[src/rtl/adpll_lock_ctrl_if.sv]
// Request channel of the ADPLL lock controller: M request handshake plus the
// reject pulse for illegal (zero) factors.
interface adpll_lock_ctrl_if;
  logic       REQ_VALID;
  logic [2:0] REQ_M;
  logic       REQ_READY;
  logic       REQ_ERR;

  modport master (
    output REQ_VALID,
    output REQ_M,
    input  REQ_READY,
    input  REQ_ERR
  );

  modport slave (
    input  REQ_VALID,
    input  REQ_M,
    output REQ_READY,
    output REQ_ERR
  );
endinterface

[src/rtl/adpll_lock_ctrl.sv]
// ADPLL lock sequencer: applies M, pulses the ADPLL reset, waits for a stable
// LOCK within a timeout, retries a bounded number of times and watches for loss of lock.
module adpll_lock_ctrl #(
  parameter int unsigned RST_CYCLES    = 4,
  parameter int unsigned LOCK_TIMEOUT  = 1024,
  parameter int unsigned STABLE_CYCLES = 16,
  parameter int unsigned LOL_CYCLES    = 8,
  parameter int unsigned MAX_RETRY     = 3
) (
  input  logic                    REF_CLK,
  input  logic                    RESET,
  adpll_lock_ctrl_if.slave        req,
  input  logic                    LOCK,
  output logic [2:0]              M,
  output logic                    PLL_RST,
  output logic                    READY,
  output logic                    FAIL,
  output logic                    LOL
);

  localparam int unsigned RstW    = $clog2(RST_CYCLES + 1);
  localparam int unsigned TimerW  = $clog2(LOCK_TIMEOUT + 1);
  localparam int unsigned StableW = $clog2(STABLE_CYCLES + 1);
  localparam int unsigned LowW    = $clog2(LOL_CYCLES + 1);
  localparam int unsigned RetryW  = $clog2(MAX_RETRY + 1);

  localparam logic [RstW-1:0]    RstLast    = RstW'(RST_CYCLES - 1);
  localparam logic [TimerW-1:0]  TimerLast  = TimerW'(LOCK_TIMEOUT - 1);
  localparam logic [TimerW-1:0]  TimerMax   = TimerW'(LOCK_TIMEOUT);
  localparam logic [StableW-1:0] StableLast = StableW'(STABLE_CYCLES - 1);
  localparam logic [StableW-1:0] StableMax  = StableW'(STABLE_CYCLES);
  localparam logic [LowW-1:0]    LowLast    = LowW'(LOL_CYCLES - 1);
  localparam logic [LowW-1:0]    LowMax     = LowW'(LOL_CYCLES);
  localparam logic [RetryW-1:0]  RetryMax   = RetryW'(MAX_RETRY);

  typedef enum logic [2:0] {
    StIdle,
    StPllRst,
    StAcquire,
    StConfirm,
    StLocked,
    StFailed
  } state_e;

  state_e               state_q, state_d;
  logic [RstW-1:0]      rst_cnt_q, rst_cnt_d;
  logic [TimerW-1:0]    timer_q, timer_d;
  logic [StableW-1:0]   stable_q, stable_d;
  logic [LowW-1:0]      low_q, low_d;
  logic [RetryW-1:0]    retry_q, retry_d;
  logic [2:0]           m_d;
  logic                 req_err_d, lol_d;
  logic                 accept;
  logic [RetryW-1:0]    retry_inc;
  logic [TimerW-1:0]    timer_inc;

  assign accept    = req.REQ_VALID && req.REQ_READY;
  assign retry_inc = (retry_q >= RetryMax) ? retry_q : retry_q + RetryW'(1);
  assign timer_inc = (timer_q >= TimerMax) ? timer_q : timer_q + TimerW'(1);

  always_comb begin
    state_d   = state_q;
    rst_cnt_d = rst_cnt_q;
    timer_d   = timer_q;
    stable_d  = stable_q;
    low_d     = low_q;
    retry_d   = retry_q;
    m_d       = M;
    req_err_d = 1'b0;
    lol_d     = 1'b0;

    unique case (state_q)
      StIdle, StFailed: ;
      StPllRst: begin
        if (rst_cnt_q >= RstLast) begin
          state_d = StAcquire;
        end else begin
          rst_cnt_d = rst_cnt_q + RstW'(1);
        end
      end
      StAcquire: begin
        timer_d = timer_inc;
        // Lock completion wins over a timeout landing in the same cycle.
        if (LOCK && (STABLE_CYCLES == 1)) begin
          state_d = StLocked;
        end else if (timer_q >= TimerLast) begin
          retry_d = retry_inc;
          state_d = (retry_inc < RetryMax) ? StPllRst : StFailed;
        end else if (LOCK) begin
          state_d  = StConfirm;
          stable_d = StableW'(1);
        end
      end
      StConfirm: begin
        timer_d = timer_inc;
        if (LOCK && (stable_q >= StableLast)) begin
          state_d = StLocked;
        end else if (timer_q >= TimerLast) begin
          retry_d = retry_inc;
          state_d = (retry_inc < RetryMax) ? StPllRst : StFailed;
        end else if (LOCK) begin
          stable_d = (stable_q >= StableMax) ? stable_q : stable_q + StableW'(1);
        end else begin
          state_d  = StAcquire;
          stable_d = '0;
        end
      end
      StLocked: begin
        low_d = LOCK ? '0 : ((low_q >= LowMax) ? low_q : low_q + LowW'(1));
        if (!LOCK && (low_q >= LowLast)) begin
          lol_d   = 1'b1;
          retry_d = '0;
          state_d = StPllRst;
        end
      end
      default: state_d = StIdle;
    endcase

    // An accepted request overrides loss of lock; a zero factor only reports an error.
    if (accept) begin
      lol_d = 1'b0;
      if (req.REQ_M != 3'd0) begin
        m_d     = req.REQ_M;
        retry_d = '0;
        state_d = StPllRst;
      end else begin
        req_err_d = 1'b1;
        retry_d   = retry_q;
        state_d   = state_q;
      end
    end

    if ((state_d == StPllRst) && ((state_q != StPllRst) || accept)) begin
      rst_cnt_d = '0;
      timer_d   = '0;
      stable_d  = '0;
    end
    if ((state_d == StLocked) && (state_q != StLocked)) begin
      low_d = '0;
    end
  end

  always_ff @(posedge REF_CLK) begin
    if (RESET) begin
      state_q       <= StIdle;
      rst_cnt_q     <= '0;
      timer_q       <= '0;
      stable_q      <= '0;
      low_q         <= '0;
      retry_q       <= '0;
      M             <= 3'd0;
      PLL_RST       <= 1'b1;
      req.REQ_READY <= 1'b1;
      READY         <= 1'b0;
      FAIL          <= 1'b0;
      req.REQ_ERR   <= 1'b0;
      LOL           <= 1'b0;
    end else begin
      state_q       <= state_d;
      rst_cnt_q     <= rst_cnt_d;
      timer_q       <= timer_d;
      stable_q      <= stable_d;
      low_q         <= low_d;
      retry_q       <= retry_d;
      M             <= m_d;
      PLL_RST       <= (state_d == StIdle) || (state_d == StPllRst) || (state_d == StFailed);
      req.REQ_READY <= (state_d == StIdle) || (state_d == StLocked) || (state_d == StFailed);
      READY         <= (state_d == StLocked);
      FAIL          <= (state_d == StFailed);
      req.REQ_ERR   <= req_err_d;
      LOL           <= lol_d;
    end
  end

endmodule

[src/flat_wrapper.sv]
// flat-port wrapper written by rule: the top's interface ports become plain ports
module adpll_lock_ctrl_flat 
#(
  parameter int unsigned RST_CYCLES    = 4,
  parameter int unsigned LOCK_TIMEOUT  = 1024,
  parameter int unsigned STABLE_CYCLES = 16,
  parameter int unsigned LOL_CYCLES    = 8,
  parameter int unsigned MAX_RETRY     = 3
)
  (REF_CLK, RESET, LOCK, M, PLL_RST, READY, FAIL, LOL, req_REQ_VALID, req_REQ_M, req_REQ_READY, req_REQ_ERR);
  adpll_lock_ctrl_if req_i ();
  input  logic REF_CLK;
  input  logic RESET;
  input  logic LOCK;
  output logic [2:0] M;
  output logic PLL_RST;
  output logic READY;
  output logic FAIL;
  output logic LOL;
  input wire logic [$bits(req_i.REQ_VALID)-1:0] req_REQ_VALID;
  input wire logic [$bits(req_i.REQ_M)-1:0] req_REQ_M;
  output wire logic [$bits(req_i.REQ_READY)-1:0] req_REQ_READY;
  output wire logic [$bits(req_i.REQ_ERR)-1:0] req_REQ_ERR;
  assign req_i.REQ_VALID = req_REQ_VALID;
  assign req_i.REQ_M = req_REQ_M;
  assign req_REQ_READY = req_i.REQ_READY;
  assign req_REQ_ERR = req_i.REQ_ERR;
  adpll_lock_ctrl #(.RST_CYCLES(RST_CYCLES), .LOCK_TIMEOUT(LOCK_TIMEOUT), .STABLE_CYCLES(STABLE_CYCLES), .LOL_CYCLES(LOL_CYCLES), .MAX_RETRY(MAX_RETRY)) u_core (.REF_CLK(REF_CLK), .RESET(RESET), .req(req_i), .LOCK(LOCK), .M(M), .PLL_RST(PLL_RST), .READY(READY), .FAIL(FAIL), .LOL(LOL));
endmodule
[config.mk]
export PLATFORM = ihp-sg13g2
export DESIGN_NAME = adpll_lock_ctrl_flat
export DESIGN_NICKNAME = d
export VERILOG_FILES = /design/src/rtl/adpll_lock_ctrl_if.sv /design/src/rtl/adpll_lock_ctrl.sv /design/src/flat_wrapper.sv
export SDC_FILE = /design/constraint.sdc
export NUM_CORES = 1
export LEC_CHECK = 0
export ABC_AREA = 1
export BUFFER_PORTS_ARGS = -buffer_cell sg13g2_buf_2
export CORE_MARGIN = 35
export CORE_UTILIZATION = 41
export CTS_CLUSTER_SIZE = 5
export DETAILED_ROUTE_END_ITERATION = 10
export PLACE_DENSITY = 0.68
export SYNTH_ARGS = -nofsm -noshare
export SYNTH_HDL_FRONTEND = slang
export SYNTH_SLANG_ARGS = --single-unit
[constraint.sdc]
create_clock -name REF_CLK -period 2.2 [get_ports REF_CLK]
set_input_delay 0.11 -clock REF_CLK [delete_from_list [all_inputs] [get_ports REF_CLK]]
set_output_delay 0.11 -clock REF_CLK [all_outputs]
set_load 0.01 [all_outputs]
[ihp-sg13g2_excerpts/config.mk]
# From ihp-sg13g2/config.mk (excerpt)
# The design's config.mk overrides what is set with ?=.
export DONT_USE_CELLS += \
sg13g2_lgcp_1 \
sg13g2_sighold \
sg13g2_slgcp_1 \
sg13g2_dfrbp_2
export MIN_ROUTING_LAYER    ?= Metal2
export MAX_ROUTING_LAYER    ?= Metal5
[ihp-sg13g2_excerpts/tech.lef]
# From ihp-sg13g2/lef/sg13g2_tech.lef (excerpt)
LAYER Metal2
  TYPE ROUTING ;
  DIRECTION VERTICAL ;
  PITCH 0.48 ;
  WIDTH 0.20 ;
END Metal2
LAYER Metal3
  TYPE ROUTING ;
  DIRECTION HORIZONTAL ;
  PITCH 0.42 ;
  WIDTH 0.20 ;
END Metal3
LAYER Metal4
  TYPE ROUTING ;
  DIRECTION VERTICAL ;
  PITCH 0.48 ;
  WIDTH 0.20 ;
END Metal4
LAYER Metal5
  TYPE ROUTING ;
  DIRECTION HORIZONTAL ;
  PITCH 0.42 ;
  WIDTH 0.20 ;
END Metal5
# From ihp-sg13g2/lef/sg13g2_stdcell.lef (excerpt)
SITE CoreSite
  CLASS CORE ;
  SIZE 0.48 BY 3.78 ;
END CoreSite
[ihp-sg13g2_excerpts/setRC.tcl]
# From ihp-sg13g2/setRC.tcl (excerpt)
# kohm/um and pF/um, for estimates until the routed wires are extracted.
set_layer_rc -layer Metal2 -resistance 2.53519E-03 -capacitance 1.69121E-04
set_layer_rc -layer Metal3 -resistance 1.54329E-03 -capacitance 1.82832E-04
set_layer_rc -layer Metal4 -resistance 6.31424E-04 -capacitance 1.66454E-04
set_layer_rc -layer Metal5 -resistance 6.84051E-04 -capacitance 8.57431E-05
set_wire_rc -signal -resistance 2.07259E-03 -capacitance 1.73072E-04
set_wire_rc -clock -resistance 2.48603E-03 -capacitance 1.44812E-04
[ihp-sg13g2_excerpts/cells.lib]
/* An excerpt, not the whole library; the values are those that the flow read. Cells: for some kinds
   of gate, the type with the most instances after synthesis. Some cells of the worst setup path
   after layout are included. Delay tables are given for some arcs of that path, cut to the rows and
   columns near its slews and loads. Other cells, attributes and tables are omitted. */
/* ihp-sg13g2/lib/sg13g2_stdcell_typ_1p20V_25C.lib */
library (sg13g2_stdcell_typ_1p20V_25C) {
  delay_model : table_lookup;
  capacitive_load_unit (1,pf);
  leakage_power_unit : "1pW";
  time_unit : "1ns";
  voltage_unit : "1V";
  nom_temperature : 25;
  nom_voltage : 1.2;
  operating_conditions (sg13g2_stdcell_typ_1p20V_25C) {
    process : 1;
    temperature : 25;
    voltage : 1.2;
  }
  lu_table_template (TIMING_DELAY_7x7ds1) {
    variable_1 : input_net_transition;
    variable_2 : total_output_net_capacitance;
  }
  cell (sg13g2_a21oi_2) {
    area : 14.5152;
    pin (Y) {
      direction : "output";
      function : "!((A1*A2)+B1)";
      timing () {
        related_pin : "A2";
        timing_sense : negative_unate;
        timing_type : combinational;
        cell_fall (TIMING_DELAY_7x7ds1) {
          index_1 ("0.0186, 0.0966, 0.174");
          index_2 ("0.001, 0.0468, 0.078");
          values ( \
            "0.0407251, 0.137925, 0.202065", \
            "0.0687005, 0.175312, 0.239961", \
            "0.0866366, 0.20758, 0.274904" \
          );
        }
      }
    }
    pin (A1) {
      direction : "input";
      capacitance : 0.00581304;
      rise_capacitance : 0.00575811;
      fall_capacitance : 0.00586796;
    }
    pin (A2) {
      direction : "input";
      capacitance : 0.00608028;
      rise_capacitance : 0.00617136;
      fall_capacitance : 0.0059892;
    }
    pin (B1) {
      direction : "input";
      capacitance : 0.00564011;
      rise_capacitance : 0.00578165;
      fall_capacitance : 0.00549856;
    }
  }
  cell (sg13g2_buf_1) {
    area : 7.2576;
    pin (X) {
      direction : "output";
      function : "A";
      timing () {
        related_pin : "A";
        timing_sense : positive_unate;
        timing_type : combinational;
        cell_rise (TIMING_DELAY_7x7ds1) {
          index_1 ("0.0186, 0.0966, 0.174, 0.3294, 0.6408");
          index_2 ("0.0234, 0.039, 0.0648");
          values ( \
            "0.115315, 0.158891, 0.230819", \
            "0.149228, 0.192875, 0.26469", \
            "0.170779, 0.214343, 0.286279", \
            "0.202704, 0.246186, 0.317797", \
            "0.249008, 0.292117, 0.363637" \
          );
        }
      }
    }
    pin (A) {
      direction : "input";
      capacitance : 0.00226339;
      rise_capacitance : 0.00229273;
      fall_capacitance : 0.00223405;
    }
  }
  cell (sg13g2_dfrbpq_1) {
    area : 48.9888;
    cell_leakage_power : 510.516;
    pin (Q) {
      direction : "output";
      function : "IQ";
      timing () {
        related_pin : "CLK";
        timing_sense : non_unate;
        timing_type : rising_edge;
        cell_fall (TIMING_DELAY_7x7ds1) {
          index_1 ("0.0186, 0.0966");
          index_2 ("0.0234, 0.039");
          values ( \
            "0.209118, 0.243731", \
            "0.246853, 0.281603" \
          );
        }
      }
    }
    pin (CLK) {
      direction : "input";
      capacitance : 0.00276968;
      rise_capacitance : 0.00296935;
      fall_capacitance : 0.00253673;
    }
    pin (D) {
      direction : "input";
      capacitance : 0.00141962;
      rise_capacitance : 0.00140953;
      fall_capacitance : 0.00142972;
    }
    pin (RESET_B) {
      direction : "input";
      capacitance : 0.00508666;
      rise_capacitance : 0.00509659;
      fall_capacitance : 0.00507838;
    }
    ff (IQ,IQN) {
      clear : "RESET_B'";
      clocked_on : "CLK";
      next_state : "D";
    }
  }
  cell (sg13g2_inv_1) {
    area : 5.4432;
    cell_leakage_power : 63.0032;
    pin (Y) {
      direction : "output";
      function : "!(A)";
    }
    pin (A) {
      direction : "input";
      capacitance : 0.00286745;
      rise_capacitance : 0.0029192;
      fall_capacitance : 0.00281571;
    }
  }
  cell (sg13g2_inv_2) {
    area : 7.2576;
    pin (Y) {
      direction : "output";
      function : "!(A)";
      timing () {
        related_pin : "A";
        timing_sense : negative_unate;
        timing_type : combinational;
        cell_rise (TIMING_DELAY_7x7ds1) {
          index_1 ("0.174, 0.3294, 0.6408");
          index_2 ("0.001, 0.0468, 0.078");
          values ( \
            "0.0413265, 0.160105, 0.210484", \
            "0.0504743, 0.212087, 0.275556", \
            "0.0607632, 0.287058, 0.372857" \
          );
        }
      }
    }
    pin (A) {
      direction : "input";
      capacitance : 0.00567488;
      rise_capacitance : 0.0057764;
      fall_capacitance : 0.00557335;
    }
  }
  cell (sg13g2_nand2_1) {
    area : 7.2576;
    cell_leakage_power : 81.2456;
    pin (Y) {
      direction : "output";
      function : "!(A*B)";
    }
    pin (A) {
      direction : "input";
      capacitance : 0.00288593;
      rise_capacitance : 0.00292764;
      fall_capacitance : 0.00284422;
    }
    pin (B) {
      direction : "input";
      capacitance : 0.00297812;
      rise_capacitance : 0.00309603;
      fall_capacitance : 0.0028602;
    }
  }
  cell (sg13g2_nand2_2) {
    area : 10.8864;
    pin (Y) {
      direction : "output";
      function : "!(A*B)";
      timing () {
        related_pin : "A";
        timing_sense : negative_unate;
        timing_type : combinational;
        cell_fall (TIMING_DELAY_7x7ds1) {
          index_1 ("0.0966, 0.174");
          index_2 ("0.001, 0.0468, 0.078");
          values ( \
            "0.0486642, 0.169885, 0.237191", \
            "0.0604594, 0.205843, 0.277278" \
          );
        }
      }
    }
    pin (A) {
      direction : "input";
      capacitance : 0.00559162;
      rise_capacitance : 0.00568422;
      fall_capacitance : 0.00549903;
    }
    pin (B) {
      direction : "input";
      capacitance : 0.00571313;
      rise_capacitance : 0.00595231;
      fall_capacitance : 0.00547395;
    }
  }
  cell (sg13g2_nor2_1) {
    area : 7.2576;
    cell_leakage_power : 82.9235;
    pin (Y) {
      direction : "output";
      function : "!(A+B)";
    }
    pin (A) {
      direction : "input";
      capacitance : 0.00304068;
      rise_capacitance : 0.00301218;
      fall_capacitance : 0.00306918;
    }
    pin (B) {
      direction : "input";
      capacitance : 0.00291906;
      rise_capacitance : 0.00299277;
      fall_capacitance : 0.00284534;
    }
  }
  cell (sg13g2_nor3_1) {
    area : 9.072;
    pin (Y) {
      direction : "output";
      function : "!(A+B+C)";
      timing () {
        related_pin : "C";
        timing_sense : negative_unate;
        timing_type : combinational;
        cell_fall (TIMING_DELAY_7x7ds1) {
          index_1 ("0.0186, 0.0966, 0.174");
          index_2 ("0.001, 0.0234, 0.039");
          values ( \
            "0.0238641, 0.073307, 0.106512", \
            "0.0474234, 0.119443, 0.155677", \
            "0.0598103, 0.153787, 0.196343" \
          );
        }
      }
    }
    pin (A) {
      direction : "input";
      capacitance : 0.00301098;
      rise_capacitance : 0.00297013;
      fall_capacitance : 0.00305182;
    }
    pin (B) {
      direction : "input";
      capacitance : 0.00302226;
      rise_capacitance : 0.00301265;
      fall_capacitance : 0.00303188;
    }
    pin (C) {
      direction : "input";
      capacitance : 0.00289876;
      rise_capacitance : 0.00297618;
      fall_capacitance : 0.00282134;
    }
  }
}
---- Word level (Yosys, flattened, before mapping) ----
Index checks and enable logic that the tools add are counted.
word-level totals
  flip-flop bits (word level) ............. 37
  input bits .............................. 7
  output and inout port bits .............. 9
cells by class
  $add $sub $neg .......................... 5
  bitwise logic cells ..................... 4
  order comparisons ....................... 9
  muxes and demuxes ....................... 29
  reductions and logical operators ........ 28
  equal/unequal tests ..................... 19
operators by type and width
  kind                     number
  $mux W3                  10
  $mux W5                  6
  $pmux W3 S5              1
  $eq A3 B3 Y1 const B     4
  $mux W2                  6
  $ne A2 B2 Y1 const B     6
  $add A11 B1 Y11 const B  1
  $ge A11 B10 Y1 const B   1
  $ge A11 B11 Y1 const B   1
  $pmux W5 S2              1
  $reduce_or A2 Y1         5
  $mux W4                  2
  $reduce_and A2 Y1        4
  $eq A3 B1 Y1 const B     2
  $eq A3 B2 Y1 const B     2
  $logic_not A3 Y1         2
  $ne A3 B1 Y1 const B     2
  $ne A3 B3 Y1 const B     2
  $pmux W2 S3              1
  $reduce_and A6 Y1        1
  $add A5 B1 Y5 const B    1
  $ge A5 B4 Y1 const B     1
  $ge A5 B5 Y1 const B     1
  $logic_and A1 B1 Y1      5
  18 further kinds         26

---- Depth between registers and ports, before layout ----
  depth after elaboration ................. 11
  gate-level depth with buffers ........... 14

---- Worst setup path after synthesis ----
Ideal clock, no wire load.
  path type ............................... register -> register
  start ................................... register u_core.state_q[0]
  end ..................................... register u_core.stable_q[0]
  setup time .............................. 0.130 ns
  arrival time ............................ 1.103 ns
  stages on the path, launching flop included .. 15
  slack ................................... 0.967 ns
  required time ........................... 2.070 ns
  path through ............................ dfrbpq_1 > inv_8 > nand3_1 > nor2b_2 > nand2_2 > nand2_2 > nor2_2 > nand2_2 > nand2_2 > nand2_2 > inv_4 > nand2_2 > nor2_2 > buf_8 > nor3_2
between the ends
  word-level cells in the longest chain between the ends .. 8
  elaborated cells between the ends (all ways) .. 30
  classes of those cells .................. eq/ne: 12; mux: 11; reduce/logical: 7
RTL lines
  what                        RTL line                source
  from (decl)                 adpll_lock_ctrl.sv:45   state_e state_q, state_d;
  from (signal assigned)      adpll_lock_ctrl.sv:145  state_q <= StIdle;
  from (signal assigned)      adpll_lock_ctrl.sv:159  state_q <= state_d;
  $mux W3                     adpll_lock_ctrl.sv:101  end else if (LOCK) begin
  $mux W3                     adpll_lock_ctrl.sv:98   end else if (timer_q >= TimerLast) begin
  $mux W3                     adpll_lock_ctrl.sv:96   if (LOCK && (stable_q >= StableLast)) begin
  $pmux W3 S5                 adpll_lock_ctrl.sv:72   unique case (state_q)
  $mux W3                     adpll_lock_ctrl.sv:120  if (accept) begin
  $eq A3 B1 Y1                adpll_lock_ctrl.sv:133  if ((state_d == StPllRst) && ((state_q != StPllRst) || accept)) begin
  $logic_and A1 B1 Y1         adpll_lock_ctrl.sv:133
  $reduce_or A2 Y1 (no line)  --
  to (signal assigned)        adpll_lock_ctrl.sv:162  stable_q <= stable_d;
  to (decl)                   adpll_lock_ctrl.sv:48   logic [StableW-1:0] stable_q, stable_d;
Several ways; a longest one is shown, not always the timed one.
A chain may end at the register's enable or synchronous reset.

---- Final worst setup path ----
  start ................................... register u_core.state_q[0]
  end ..................................... register u_core.timer_q[1]
between the ends
  word-level cells in the longest chain between the ends .. 8
  elaborated cells between the ends (all ways) .. 24
  classes of those cells .................. eq/ne: 7; mux: 10; reduce/logical: 7
RTL lines
  what                        RTL line                source
  $mux W3                     adpll_lock_ctrl.sv:101
  $mux W3                     adpll_lock_ctrl.sv:98
  $mux W3                     adpll_lock_ctrl.sv:96
  $pmux W3 S5                 adpll_lock_ctrl.sv:72
  $mux W3                     adpll_lock_ctrl.sv:120
  $eq A3 B1 Y1                adpll_lock_ctrl.sv:133
  $logic_and A1 B1 Y1         adpll_lock_ctrl.sv:133
  $reduce_or A2 Y1 (no line)  --
  to (signal assigned)        adpll_lock_ctrl.sv:161  timer_q <= timer_d;
  to (decl)                   adpll_lock_ctrl.sv:47   logic [TimerW-1:0] timer_q, timer_d;
Several ways; a longest one is shown, not always the timed one.

---- Cells and area after synthesis, for the excerpt's cell types ----
cells by type
  cell                           number  area (sq um)
  nand2_1                        38      275.8
  dfrbpq_1                       37      1812.6
  inv_1                          23      125.2
  nor2_1                         19      137.9
  nor3_1                         18      163.3
  nand2_2                        14      152.4
  a21oi_2                        3       43.5
  inv_2                          2       14.5
  types not in the excerpt (23)  88      1010.5
  all cells                      242     3735.8

---- Worst setup path after layout, arc by arc ----
Extracted parasitics: loads include the wires, and delays are computed at the effective capacitance, not at the whole load.
launch
  path type ............................... register -> register
  clock arrival at the launching flip-flop .. 0.2274 ns
arcs
  cell      timing arc  edges         input wire delay (ns)  input slew (ns)  fanout  load (pF)  arc delay (ns)
  dfrbpq_1  CLK to Q    rise to fall  0.0000                 0.0417           4       0.0350     0.2459
  inv_8     A to Y      fall to rise  0.0003                 0.1126           5       0.0236     0.0438
  nand3_1   B to Y      rise to fall  0.0002                 0.0346           5       0.0270     0.2169
  inv_2     A to Y      fall to rise  0.0002                 0.2373           4       0.0223     0.1084
  a21oi_2   A2 to Y     rise to fall  0.0002                 0.0903           1       0.0076     0.0816
  a21oi_2   A2 to Y     fall to rise  0.0001                 0.0510           4       0.0204     0.1203
  nand2_2   A to Y      rise to fall  0.0002                 0.1100           2       0.0097     0.0744
  nor2_2    A to Y      fall to rise  0.0000                 0.0543           8       0.0466     0.1873
  buf_1     A to X      rise to rise  0.0010                 0.2039           7       0.0364     0.2130
  buf_1     A to X      rise to rise  0.0001                 0.1544           6       0.0344     0.1959
  nor3_1    C to Y      rise to fall  0.0004                 0.1464           1       0.0023     0.0603
at the end point
  arrival time ............................ 1.7780 ns
  required time ........................... 2.3084 ns
  slack ................................... 0.5304 ns

==> results.ini <==
[worst_setup_path]
worst_setup_path_start_kind=flip-flop
reg2reg_setup_slack_ps=530
worst_path_maximum_fanout=8
crit_arrival_ps=1780
critical_path_class=flip-flop to flip-flop
critical_path.reg2reg.endpoint=u_core.timer_q[1]
crit-reg2reg-launch=u_core.state_q[0]
critical_path_capture_point_type=flip-flop
rr_worst_depth=10
wp_data_required_ps=2310

[sta]
fin_crit_ps=1670
worst_slew_margin_rel_pct=90.5
setup_total_negative_slack_ps=0
max_freq_ghz=0.599
fin_worst_skew_ps=4.19
layout_worst_path_cycle_share_pct=75.9
timing.final.setup_violations=0
fanout_violations=0
tightestPinTransition_ps=237
drv_slew=0
grt_setup_unrepaired=false
finalHoldViolCount=0
fin_worst_hold_slack_ps=70.7

[worst_hold_path]
min-delay-path-class=input port to flip-flop
holdCritStartpoint=req_REQ_M[1]
holdPathEnd=u_core.M[1]
timing.hold.worst_path_depth=3

[synthesis]
synthesis.area_per_instance_um2=15.4
top_reg_cell_synth=sg13g2_dfrbpq_1
synth.area.top_cells=sg13g2_dfrbpq_1 (49%), sg13g2_nand2_1 (7.4%), sg13g2_nor3_2 (4.8%), sg13g2_nor3_1 (4.4%), sg13g2_a21oi_1 (4.1%)
ys_seq_area_share_pct=48.5
yosys.area.top_type=sg13g2_dfrbpq_1
synth-seq-cells=37
post_synth_inst_count=242
synth_cell_types=31
post_synth_instance_area_um2=3740
synth_top_area_share_pct=48.5
synth_warnings=1

[floorplanning]
die_y_um=165
tap_cells=0
fp.dieArea_um2=27400
core_area_um2=8620
initial_core_util_pct=43.3
floorplan.io_pins=16
die-width_um=165
rows=24

[global_route]
global_routing_metal2_resource_utilization_pct=7.32
grt.metal3_usage_pct=5.04
globalRouteOverflowTotal=0
globalRoute.busiestLayer=Metal2
grt_max_degree=9
gr-usage-metal4_pct=0
gr-usage-all-layers_pct=3.03
first_global_vias=1682
number_of_antenna_violations_at_the_first_check_in_global_routing=0
global_route_wire_length_before_repair_um=9220

[detailed_routing]
detailedRoute.firstPassIterationCount=4
route.detailed.drc=0
antenna_violating_nets_post_route=0
avgRoutedWirePerCell_um=18.7
via_density_per_instance=5.28
route.vias.total=1615
wirelength_um=5710
drt_first_iter_violations=92

[power]
power.static_leakage_uw=0.284
power_uw=1320
peakVddDrop_v=0.00617
p_per_area_nw_per_um2=310

[place]
dp.final_hpwl_um=4480
numPlacedInstances=294
numPortBuffers=15
gpl.final_weighted_congestion=0.469

[final_layout]
n_antenna_cell=0
nets=312
most_common_cell_after_layout_fill_and_taps_aside=sg13g2_nand2_1
layout_common_cells=sg13g2_nand2_1 (38), sg13g2_dfrbpq_1 (37), sg13g2_tiehi (37), sg13g2_inv_1 (26), sg13g2_nor2_1 (19)
syn2layout_area_growth_pct=13.6
final_core_util_pct=49.2
finalNonFillerCells=306
drive_gt1_share_pct=20.9
layout.filler_cells=528

[clocking]
insertion_delay_ps=230
numCtsBuffers=9
cts-root-buf=sg13g2_buf_4
clock_pin_slew_reported_for_the_worst_setup_and_hold_paths_after_clock_tree_synthesis_ps=40
clk_path_buf_depth=2
cts_setup_buffers=0
ctsHtreeMaxLevel=3
cts_repair_resizes=0
tritoncts=built
cts_hold_buffers=0
clock_sink_count=37

[job]
drv_cap=0

[status]
outcome=finished, final reports clean

-- how the worst max path moves through the flow --
stage                      startpoint                 end  slack (ps)
global route        u_core.state_q[0]   u_core.timer_q[1]         360
CTS                 u_core.state_q[0]   u_core.timer_q[2]         520
floorplan           u_core.state_q[0]  u_core.stable_q[0]         970
global placement    u_core.state_q[0]   u_core.timer_q[1]         550
detailed placement  u_core.state_q[0]   u_core.timer_q[2]         530
finish              u_core.state_q[0]   u_core.timer_q[1]         530
-- cell families (layout without fill, tap and decap cells) --
logic type,after synthesis,after routing,share of synthesized area (%)
compound gates,31,31,8.16
flops,37,37,48.5
other cells,1,37,0.194
buf+inv,33,61,6.99
simple gates,130,130,32.2
xor+xnor,10,10,3.89
-- power breakdown --
group	total, µW	internal [µW]	switching [µW]
Combinational	79.9	25.6	54.3
Sequential	925	919	6.05
Clock	310	154	156
-- stage by stage --
| stage | setup WS (ps) | area (µm²) |
|---|---|---|
| after detailed placement | 534 | 4100 |
| after global routing | 359 | 4240 |
| after global placement | 546 | 4100 |
| after floorplan | 967 | 4000 |
| final | 530 | 4240 |
| after CTS | 524 | 4240 |
-- metal layers --
metal / wire length, µm / share of wire [%]
Metal2: 3120 / 55
Metal3: 2530 / 44
Metal4: 61 / 1.1
Metal5: 0 / 0
-- critical path, stage by stage (launching register included) --
cell and delay (ps):
sg13g2_dfrbpq_1 250, sg13g2_inv_8 40, sg13g2_nand3_1 220, sg13g2_inv_2 110
sg13g2_a21oi_2 80, sg13g2_a21oi_2 120, sg13g2_nand2_2 70, sg13g2_nor2_2 190
sg13g2_buf_1 210, sg13g2_buf_1 200, sg13g2_nor3_1 60
-- synthesized netlist by cell type (2+ instances only) --
cell                  count
sg13g2_a21oi_2            3
sg13g2_buf_4              2
sg13g2_inv_2              2
sg13g2_nand3_1           10
sg13g2_o21ai_1            8
sg13g2_nor2b_1            4
sg13g2_inv_1             23
sg13g2_a22oi_1            2
sg13g2_nand2_1           38
sg13g2_a21oi_1           17
sg13g2_nor3_1            18
sg13g2_and2_1             3
sg13g2_dlygate4sd2_1      2
sg13g2_nor2_1            19
sg13g2_nor2_2             6
sg13g2_dfrbpq_1          37
sg13g2_xnor2_1            9
sg13g2_nand2_2           14
sg13g2_nand2b_1           2
sg13g2_nor3_2            11
sg13g2_inv_4              2
-- flip-flops by register name, summed over array words and instances, names as in the netlist --
register,cells
u_core.stable_q,5
u_core.FAIL,1
u_core.req.REQ_ERR,1
u_core.retry_q,2
u_core.PLL_RST,1
u_core.READY,1
u_core.M,3
u_core.req.REQ_READY,1
u_core.low_q,4
u_core.state_q,3
u_core.rst_cnt_q,3
u_core.timer_q,11
u_core.LOL,1
-- layout make-up --
class	count	area, µm²	area share, %
sequential	37	1810	42.7
inverter	28	180	4.23
timing repair buffer	21	180	4.23
clock inverter	3	16.3	0.385
clock buffer	9	131	3.08
tie	37	269	6.33
multi-input combinational	171	1650	39.0
Power figures use the tool's default switching activity.
